[src/rtl/alu_iter_exec_pkg.sv]
// Shared constants for the iterative execute unit: ALUop classes, funct fields,
// 4-bit ALU control codes and FSM state encodings.
package alu_iter_exec_pkg;

    // ALUop classes from the main decoder
    localparam logic [1:0] ALUOP_MEM = 2'b00;
    localparam logic [1:0] ALUOP_BR  = 2'b01;
    localparam logic [1:0] ALUOP_R   = 2'b10;

    // funct3 / funct7 field values recognised for R-type ops
    localparam logic [2:0] F3_ADD_SUB = 3'b000;
    localparam logic [2:0] F3_DIV     = 3'b100;
    localparam logic [2:0] F3_OR      = 3'b110;
    localparam logic [2:0] F3_AND     = 3'b111;
    localparam logic [6:0] F7_BASE    = 7'b0000000;
    localparam logic [6:0] F7_ALT     = 7'b0100000;
    localparam logic [6:0] F7_MDU     = 7'b0000001;

    // ALU control codes
    localparam logic [3:0] CTRL_AND = 4'b0000;
    localparam logic [3:0] CTRL_OR  = 4'b0001;
    localparam logic [3:0] CTRL_ADD = 4'b0010;
    localparam logic [3:0] CTRL_DIV = 4'b0100;
    localparam logic [3:0] CTRL_SUB = 4'b0110;
    localparam logic [3:0] CTRL_MUL = 4'b0111;

    // FSM states
    localparam logic [2:0] ST_IDLE = 3'd0;
    localparam logic [2:0] ST_MUL  = 3'd1;
    localparam logic [2:0] ST_DIV  = 3'd2;
    localparam logic [2:0] ST_FIX  = 3'd3;
    localparam logic [2:0] ST_DONE = 3'd4;

endpackage

[src/rtl/alu_iter_exec_if.sv]
// Request/result bundle between decode, the execute unit and writeback.
interface alu_iter_exec_if #(
    parameter int unsigned XLEN = 32
);
    logic            in_valid;
    logic            in_ready;
    logic [1:0]      alu_op;
    logic [6:0]      funct7;
    logic [2:0]      funct3;
    logic [XLEN-1:0] operand_a;
    logic [XLEN-1:0] operand_b;
    logic            out_valid;
    logic            out_ready;
    logic [XLEN-1:0] result;
    logic            zero;
    logic            illegal;
    logic            busy;

    // Producer of requests / consumer of results
    modport master (
        output in_valid, alu_op, funct7, funct3, operand_a, operand_b, out_ready,
        input  in_ready, out_valid, result, zero, illegal, busy
    );

    // Execute unit side
    modport slave (
        input  in_valid, alu_op, funct7, funct3, operand_a, operand_b, out_ready,
        output in_ready, out_valid, result, zero, illegal, busy
    );
endinterface

[src/rtl/alu_iter_exec_op_decode.sv]
// Combinational ALUop/funct3/funct7 -> {ctrl, illegal} decoder.
// Kept standalone so the hazard unit can reuse it.
module alu_op_decode
    import alu_iter_exec_pkg::*;
#(
    parameter bit HAS_MDU = 1'b1
) (
    input  logic [1:0] i_alu_op,
    input  logic [2:0] i_funct3,
    input  logic [6:0] i_funct7,
    output logic [3:0] o_ctrl,
    output logic       o_illegal
);

    // Decode; unknown encodings flag illegal and fall back to ADD control
    always_comb begin
        o_ctrl    = CTRL_ADD;
        o_illegal = 1'b0;
        case (i_alu_op)
            ALUOP_MEM: o_ctrl = CTRL_ADD;
            ALUOP_BR:  o_ctrl = CTRL_SUB;
            ALUOP_R: begin
                case ({i_funct7, i_funct3})
                    {F7_BASE, F3_ADD_SUB}: o_ctrl = CTRL_ADD;
                    {F7_ALT,  F3_ADD_SUB}: o_ctrl = CTRL_SUB;
                    {F7_BASE, F3_AND}:     o_ctrl = CTRL_AND;
                    {F7_BASE, F3_OR}:      o_ctrl = CTRL_OR;
                    {F7_MDU,  F3_ADD_SUB}: begin
                        if (HAS_MDU) o_ctrl = CTRL_MUL;
                        else         o_illegal = 1'b1;
                    end
                    {F7_MDU,  F3_DIV}: begin
                        if (HAS_MDU) o_ctrl = CTRL_DIV;
                        else         o_illegal = 1'b1;
                    end
                    default: o_illegal = 1'b1;
                endcase
            end
            default: o_illegal = 1'b1;
        endcase
    end

endmodule

[src/rtl/alu_iter_exec.sv]
// Execute unit: single-cycle ADD/SUB/AND/OR, iterative shift-add MUL and
// restoring signed DIV, with valid/ready on both sides.
// The first MUL/DIV iteration is folded into the accept cycle, so the
// remaining XLEN-1 iterations plus DONE (and FIX for DIV) give XLEN+1 / XLEN+2.
module alu_iter_exec
    import alu_iter_exec_pkg::*;
#(
    parameter int unsigned XLEN    = 32,
    parameter bit          HAS_MDU = 1'b1
) (
    input  logic          clk,
    input  logic          rst,
    alu_iter_exec_if.slave bus
);

    localparam int unsigned CntW = $clog2(XLEN);
    localparam logic [XLEN-1:0] MinNeg = {1'b1, {(XLEN-1){1'b0}}};

    logic [2:0]      r_state, w_state_nxt;
    logic [XLEN-1:0] r_acc, w_acc_nxt;
    logic [XLEN-1:0] r_opa, w_opa_nxt;
    logic [XLEN-1:0] r_opb, w_opb_nxt;
    logic [XLEN-1:0] r_rem, w_rem_nxt;
    logic [CntW-1:0] r_cnt, w_cnt_nxt;
    logic            r_neg, w_neg_nxt;

    logic            r_out_valid;
    logic [XLEN-1:0] r_result;
    logic            r_zero;
    logic            r_illegal;

    logic [3:0]      w_ctrl;
    logic            w_dec_illegal;
    logic            w_idle, w_in_ready, w_accept, w_fast, w_load, w_load_ill;
    logic [XLEN-1:0] w_a, w_b, w_abs_a, w_abs_b, w_fast_res, w_load_res;
    logic            w_a_neg, w_b_neg, w_div_ovf, w_is_mul;
    logic [XLEN-1:0] w_src_acc, w_src_opa, w_src_opb, w_src_rem;
    logic [XLEN-1:0] w_mul_acc, w_mul_opa, w_mul_opb;
    logic [XLEN:0]   w_rem_sh, w_rem_diff;
    logic            w_div_ge;
    logic [XLEN-1:0] w_div_rem, w_div_quo;
    logic            w_last;

    alu_op_decode #(
        .HAS_MDU (HAS_MDU)
    ) u_decode (
        .i_alu_op  (bus.alu_op),
        .i_funct3  (bus.funct3),
        .i_funct7  (bus.funct7),
        .o_ctrl    (w_ctrl),
        .o_illegal (w_dec_illegal)
    );

    assign w_a        = bus.operand_a;
    assign w_b        = bus.operand_b;
    assign w_a_neg    = w_a[XLEN-1];
    assign w_b_neg    = w_b[XLEN-1];
    assign w_abs_a    = w_a_neg ? (~w_a + 1'b1) : w_a;
    assign w_abs_b    = w_b_neg ? (~w_b + 1'b1) : w_b;
    assign w_div_ovf  = (w_a == MinNeg) && (w_b == {XLEN{1'b1}});
    assign w_is_mul   = (w_ctrl == CTRL_MUL);

    assign w_idle     = (r_state == ST_IDLE);
    assign w_in_ready = w_idle && (!r_out_valid || bus.out_ready);
    assign w_accept   = bus.in_valid && w_in_ready;
    assign w_last     = (r_cnt == CntW'(XLEN - 1));

    // Single-cycle result; clears w_fast for ops that need iteration
    always_comb begin
        w_fast     = 1'b1;
        w_fast_res = '0;
        if (!w_dec_illegal) begin
            case (w_ctrl)
                CTRL_ADD: w_fast_res = w_a + w_b;
                CTRL_SUB: w_fast_res = w_a - w_b;
                CTRL_AND: w_fast_res = w_a & w_b;
                CTRL_OR:  w_fast_res = w_a | w_b;
                CTRL_MUL: w_fast = 1'b0;
                CTRL_DIV: begin
                    if (w_b == '0)     w_fast_res = {XLEN{1'b1}};
                    else if (w_div_ovf) w_fast_res = MinNeg;
                    else                w_fast = 1'b0;
                end
                default: w_fast_res = '0;
            endcase
        end
    end

    // Step operands: fresh operands in IDLE (first folded step), else the iteration regs
    always_comb begin
        w_src_acc = w_idle ? '0 : r_acc;
        w_src_opa = w_idle ? (w_is_mul ? w_a : w_abs_a) : r_opa;
        w_src_opb = w_idle ? (w_is_mul ? w_b : w_abs_b) : r_opb;
        w_src_rem = w_idle ? '0 : r_rem;
    end

    // One shift-add multiply step and one restoring divide step
    always_comb begin
        w_mul_acc  = w_src_opb[0] ? (w_src_acc + w_src_opa) : w_src_acc;
        w_mul_opa  = w_src_opa << 1;
        w_mul_opb  = w_src_opb >> 1;
        // Remainder stays below the divisor (<= 2^(XLEN-1)), so bit XLEN is a clean borrow
        w_rem_sh   = {w_src_rem, w_src_opa[XLEN-1]};
        w_rem_diff = w_rem_sh - {1'b0, w_src_opb};
        w_div_ge   = !w_rem_diff[XLEN];
        w_div_rem  = w_div_ge ? w_rem_diff[XLEN-1:0] : w_rem_sh[XLEN-1:0];
        w_div_quo  = {w_src_opa[XLEN-2:0], w_div_ge};
    end

    // FSM and iteration next-state
    always_comb begin
        w_state_nxt = r_state;
        w_acc_nxt   = r_acc;
        w_opa_nxt   = r_opa;
        w_opb_nxt   = r_opb;
        w_rem_nxt   = r_rem;
        w_cnt_nxt   = r_cnt;
        w_neg_nxt   = r_neg;
        case (r_state)
            ST_IDLE: begin
                if (w_accept && !w_fast) begin
                    w_cnt_nxt = CntW'(1);
                    if (w_is_mul) begin
                        w_state_nxt = ST_MUL;
                        w_acc_nxt   = w_mul_acc;
                        w_opa_nxt   = w_mul_opa;
                        w_opb_nxt   = w_mul_opb;
                    end else begin
                        w_state_nxt = ST_DIV;
                        w_rem_nxt   = w_div_rem;
                        w_opa_nxt   = w_div_quo;
                        w_opb_nxt   = w_src_opb;
                        w_neg_nxt   = w_a_neg ^ w_b_neg;
                    end
                end
            end
            ST_MUL: begin
                w_acc_nxt = w_mul_acc;
                w_opa_nxt = w_mul_opa;
                w_opb_nxt = w_mul_opb;
                w_cnt_nxt = r_cnt + 1'b1;
                if (w_last) w_state_nxt = ST_DONE;
            end
            ST_DIV: begin
                w_rem_nxt = w_div_rem;
                w_opa_nxt = w_div_quo;
                w_cnt_nxt = r_cnt + 1'b1;
                if (w_last) w_state_nxt = ST_FIX;
            end
            ST_FIX: begin
                w_acc_nxt   = r_neg ? (~r_opa + 1'b1) : r_opa;
                w_state_nxt = ST_DONE;
            end
            ST_DONE: w_state_nxt = ST_IDLE;
            default: w_state_nxt = ST_IDLE;
        endcase
    end

    // FSM and iteration registers
    always_ff @(posedge clk or posedge rst) begin
        if (rst) begin
            r_state <= ST_IDLE;
            r_acc   <= '0;
            r_opa   <= '0;
            r_opb   <= '0;
            r_rem   <= '0;
            r_cnt   <= '0;
            r_neg   <= 1'b0;
        end else begin
            r_state <= w_state_nxt;
            r_acc   <= w_acc_nxt;
            r_opa   <= w_opa_nxt;
            r_opb   <= w_opb_nxt;
            r_rem   <= w_rem_nxt;
            r_cnt   <= w_cnt_nxt;
            r_neg   <= w_neg_nxt;
        end
    end

    assign w_load     = (w_accept && w_fast) || (r_state == ST_DONE);
    assign w_load_res = (r_state == ST_DONE) ? r_acc : w_fast_res;
    assign w_load_ill = (r_state == ST_DONE) ? 1'b0 : w_dec_illegal;

    // Output register: load wins over consume, otherwise hold under backpressure
    always_ff @(posedge clk or posedge rst) begin
        if (rst) begin
            r_out_valid <= 1'b0;
            r_result    <= '0;
            r_zero      <= 1'b0;
            r_illegal   <= 1'b0;
        end else if (w_load) begin
            r_out_valid <= 1'b1;
            r_result    <= w_load_res;
            r_zero      <= (w_load_res == '0);
            r_illegal   <= w_load_ill;
        end else if (bus.out_ready) begin
            r_out_valid <= 1'b0;
        end
    end

    assign bus.in_ready  = w_in_ready;
    assign bus.out_valid = r_out_valid;
    assign bus.result    = r_result;
    assign bus.zero      = r_zero;
    assign bus.illegal   = r_illegal;
    assign bus.busy      = !w_idle;

endmodule

[src/flat_wrapper.sv]
// flat-port wrapper written by rule: the top's interface ports become plain ports
module alu_iter_exec_flat import alu_iter_exec_pkg::*;
#(
    parameter int unsigned XLEN    = 32,
    parameter bit          HAS_MDU = 1'b1
)
  (clk, rst, bus_in_valid, bus_alu_op, bus_funct7, bus_funct3, bus_operand_a, bus_operand_b, bus_out_ready, bus_in_ready, bus_out_valid, bus_result, bus_zero, bus_illegal, bus_busy);
  alu_iter_exec_if #(.XLEN(XLEN)) bus_i ();
  input  logic clk;
  input  logic rst;
  input wire logic [$bits(bus_i.in_valid)-1:0] bus_in_valid;
  input wire logic [$bits(bus_i.alu_op)-1:0] bus_alu_op;
  input wire logic [$bits(bus_i.funct7)-1:0] bus_funct7;
  input wire logic [$bits(bus_i.funct3)-1:0] bus_funct3;
  input wire logic [$bits(bus_i.operand_a)-1:0] bus_operand_a;
  input wire logic [$bits(bus_i.operand_b)-1:0] bus_operand_b;
  input wire logic [$bits(bus_i.out_ready)-1:0] bus_out_ready;
  output wire logic [$bits(bus_i.in_ready)-1:0] bus_in_ready;
  output wire logic [$bits(bus_i.out_valid)-1:0] bus_out_valid;
  output wire logic [$bits(bus_i.result)-1:0] bus_result;
  output wire logic [$bits(bus_i.zero)-1:0] bus_zero;
  output wire logic [$bits(bus_i.illegal)-1:0] bus_illegal;
  output wire logic [$bits(bus_i.busy)-1:0] bus_busy;
  assign bus_i.in_valid = bus_in_valid;
  assign bus_i.alu_op = bus_alu_op;
  assign bus_i.funct7 = bus_funct7;
  assign bus_i.funct3 = bus_funct3;
  assign bus_i.operand_a = bus_operand_a;
  assign bus_i.operand_b = bus_operand_b;
  assign bus_i.out_ready = bus_out_ready;
  assign bus_in_ready = bus_i.in_ready;
  assign bus_out_valid = bus_i.out_valid;
  assign bus_result = bus_i.result;
  assign bus_zero = bus_i.zero;
  assign bus_illegal = bus_i.illegal;
  assign bus_busy = bus_i.busy;
  alu_iter_exec #(.XLEN(XLEN), .HAS_MDU(HAS_MDU)) u_core (.clk(clk), .rst(rst), .bus(bus_i));
endmodule
[config.mk]
export PLATFORM = asap7
export DESIGN_NAME = alu_iter_exec_flat
export DESIGN_NICKNAME = d
export VERILOG_FILES = /design/src/rtl/alu_iter_exec_pkg.sv /design/src/rtl/alu_iter_exec_if.sv /design/src/rtl/alu_iter_exec_op_decode.sv /design/src/rtl/alu_iter_exec.sv /design/src/flat_wrapper.sv
export SDC_FILE = /design/constraint.sdc
export NUM_CORES = 1
export LEC_CHECK = 0
export CAP_MARGIN = 20
export CORE_ASPECT_RATIO = 1.25
export CORE_MARGIN = 1.5
export CORE_UTILIZATION = 30
export CORNER = BC
export CTS_CLUSTER_DIAMETER = 40
export DETAILED_ROUTE_END_ITERATION = 16
export DONT_BUFFER_PORTS = 1
export PLACE_DENSITY_LB_ADDON = 0.15
export SETUP_SLACK_MARGIN = 20.0
export SLEW_MARGIN = 20
export SYNTH_ARGS = -nofsm -noshare
export SYNTH_HDL_FRONTEND = slang
export SYNTH_SLANG_ARGS = --single-unit
[constraint.sdc]
# times in ps, capacitances in fF
create_clock -name clk -period 1000 [get_ports clk]
set_input_delay 200 -clock clk [delete_from_list [all_inputs] [get_ports clk]]
set_output_delay 200 -clock clk [all_outputs]
set_load 5 [all_outputs]
==> run summary <==
Gate power share = 0.648
CP startpoint = bus_funct7[2]
Clk slew on worst S/H paths = 11 ps
Root Buffer = BUFx8
CP endpoint kind = flip-flop
Worst r2r src = u_core.r_state[1]
Complex-gate fraction of the synthesized area = 0.3389
RSZ-0062 raised after global routing = false
Max-cap viol count = 0
Clock power share = 0.117
#FFs+latches synth = 172
Routed wire length = 11110 um
Switch share = 0.4430
NumNets Final = 2885
CP max FO = 55
Worst-Skew Late Latency = 75 ps
Max clock buf depth = 2
Place WS = 182.3 ps
Period Utilization, post-route = 0.7617
Synthesis-to-finish area growth = 3.142%
Ys Warns = 1
R2R Path End = u_core.r_rem[9]
Core Region = 1117 um^2
Reg2Reg Setup Slack = 388 ps
Register area share after synthesis = 0.1927
Fmax = 1.313 GHz
First-pass GRT wire length = 15600 um
Post-CTS sizing = 0
Post-Syn Area = 338.3 um^2
CP endpoint = u_core.bus.zero
Min Tclk post-route = 761.7 ps
Internal power = 1.452 mW
First-pass DRT Iterations = 4
Synthesized netlist cell count = 2822
PD cells = 7472 nW/um^2
Netlist cell types = 47
Initial core utilization = 0.3030
Largest net degree at the start of global routing = 111
Share of the synthesized area in the top cell type = 0.1927
Cell type with the largest total area after synthesis = DFFASRHQNx1
Wire per inst = 3.512 um
Sequential Power Share = 0.234
TritonCTS Buffers = 17
Main combinational cell family by area after synthesis = compound AO/OA/AOI/OAI gates
TritonCTS clock tree = built
Clk sink count = 172
Worst EP arrival = 811 ps
Worst EP required = 1049 ps
Pleak = 221.4 nW
Crit path kind = input port to flip-flop
Pins over their slew limit = 0
# IOs = 117
Clock H-tree levels = 4
Final setup vio count = 0
Vias in the first global route = 23900
Setup TNS = 0 ps
Setup Buffers After CTS = 0
PnR worst setup slack = 238.3 ps
GRT overflow = 0
Max VDD drop = 2.667 mV
Diodes inserted = 0
Most used DFF post-synth = DFFASRHQNx1
Xor-xnor portion of the synthesized cell area = 0.1280
Post-DP HPWL = 8511 um
Share of cells above drive strength 1 = 0.3873
Gr usage total = 0.09655
Status = finished clean
Die width = 33.04 um
Post-route clock skew = 18.08 ps
Ys async rst share = 1.000
Final Hold Viols = 0
Die Ht = 40.54 um
Initial DRC Count = 656
IO buf count = 0
# DRC = 0
Post-synthesis simple-gate area fraction = 0.2367
Crit start category = input port
Worst r2r path cells = 17
Via density = 8.702
Final ANT Viol Nets = 0
Row cnt = 138
Hold WC Path Type = flip-flop to flip-flop
Adder-Cell Fraction of Synth Area = 0.02737
DR vias = 27530
Final Wtd Congestion = 0.6073
Die Area = 1339 um^2
Slew HR = 0.2221
Net load switching power = 1.155 mW
Area contributors post-synth = DFFASRHQNx1, XNOR2x2, AO21x1
Hold_buf cts = 0
Slew at the pin closest to its max-slew limit = 248.9 ps
Synthesized area per cell = 0.1199 um^2
final cells by class:
cell class                      instances  area (um^2)
Fill cell                            5355        767.8
Multi-Input combinational cell       2216        247.4
Sequential cell                       172        65.20
Tap cell                              346        10.09
Inverter                              202        8.894
Tie cell                              172        7.523
Clock buffer                           24        6.182
Timing Repair Buffer                   23        2.945
Clock inverter                          8       0.6853
power groups by stage:
stage	logic (mW)	clock network (mW)	registers, mW
after detailed placement	1.68	0	0.615
after global routing	1.76	0.318	0.622
after global placement	1.67	0	0.615
final	1.69	0.306	0.611
after floorplan	1.59	0	0.552
after CTS	1.69	0.310	0.611
synthesized netlist by cell type, drive strengths merged (4+ instances only):
| cell | number |
|---|---|
| AO21 | 264 |
| BUF | 231 |
| INV | 202 |
| OA21 | 198 |
| XNOR2 | 194 |
| NAND2 | 186 |
| DFFASRHQN | 172 |
| OA211 | 165 |
| AND2 | 140 |
| AOI21 | 123 |
| OR2 | 119 |
| OR3 | 107 |
| NOR2 | 100 |
| AND3 | 96 |
| XOR2 | 76 |
| MAJ | 69 |
| OAI21 | 49 |
| OR4 | 40 |
| AO32 | 36 |
| AND4 | 35 |
| OAI22 | 35 |
| OA22 | 29 |
| AOI211 | 21 |
| AO221 | 20 |
| OR5 | 19 |
| AO211 | 17 |
| AND5 | 16 |
| AO22 | 11 |
| OA31 | 10 |
| NOR3 | 9 |
| NAND3 | 8 |
| AO31 | 6 |
| AOI221 | 5 |
| AOI22 | 4 |
stage by stage:
step,instance area [um^2],power (mW),hold WS (ps),std cells,util
3_3_place_gp,340.8,2.289,38.66,3126,0.3052
4_1_cts,348.3,2.608,40.02,3161,0.3119
5_1_grt,348.9,2.697,40.81,3163,0.3125
3_5_place_dp,341.4,2.299,39.78,3129,0.3057
2_1_floorplan,345.8,2.139,37.55,2993,-
6_report,348.9,2.607,39.63,3163,0.3125
state kept, by name, indices dropped and copies added, names as in the netlist:
signal / cells
u_core.bus.illegal: 1
u_core.bus.out_valid: 1
u_core.bus.result: 32
u_core.bus.zero: 1
u_core.r_acc: 32
u_core.r_cnt: 5
u_core.r_neg: 1
u_core.r_opa: 32
u_core.r_opb: 32
u_core.r_rem: 32
u_core.r_state: 3
worst max-delay path: stages:
cell and delay [ps]:
OR5x1 37, OR3x1 33, AOI21x1 13, BUFx3 42, AO21x1 69, OA21x2 33
XNOR2x2 24, FAx1 24, OR2x2 25, INVx1 8, OA31x2 21, AO211x2 25
AOI211x1 30, OR2x2 27, XNOR2x2 21, OA21x2 16, AND5x1 31, AND5x1 31
AND5x1 31, AND4x1 22, AO32x2 20
layer usage:
layer / share of wire / global-route usage / wire, um / vias up
M1: - / - / - / 9820
M2: 0.37 / 0.2064 / 4096 / 15960
M3: 0.52 / 0.2090 / 5773 / 1530
M4: 0.081 / 0.02799 / 896 / 211
M5: 0.031 / 0.02314 / 340 / 2
M6: 0 / 0 / 0 / 2
M7: 0.00018 / 0 / 2 / -
cell families after synthesis:
logic type	count (synthesis)
xor gates and xnor gates	270
and+or+nand+nor	875
adders and majority gates	70
AOI/OAI and AO/OA	1001
DFF	172
other	1
buffers and inverters	433
worst min-delay path by stage:
| stage | start | to | slack, ps | cells past startpoint |
|---|---|---|---|---|
| floorplan | u_core.r_opb[28] | u_core.r_opb[28] | 38 | 1 |
| global placement | u_core.r_opb[28] | u_core.r_opb[28] | 39 | 1 |
| detailed placement | u_core.bus.result[0] | u_core.bus.result[0] | 40 | 1 |
| CTS | u_core.bus.result[0] | u_core.bus.result[0] | 40 | 1 |
| global route | u_core.bus.result[0] | u_core.bus.result[0] | 41 | 1 |
| finish | u_core.bus.result[0] | u_core.bus.result[0] | 40 | 1 |
cell usage in the layout, fill, tap and decap left out, types with 49 or more instances in the layout:
cell and n:
OAI21x1 49, XNOR2x2 193, OA21x2 198, AO21x1 264, OR3x1 106, AOI21x1 123, DFFASRHQNx1 172, OA211x2 165
OR2x2 118, NAND2x1 185, MAJx2 69, TIEHIx1 172, AND2x2 140, XOR2x2 76, AND3x1 95, NOR2x1 100
INVx1 200
Power figures use the tool's default switching activity.
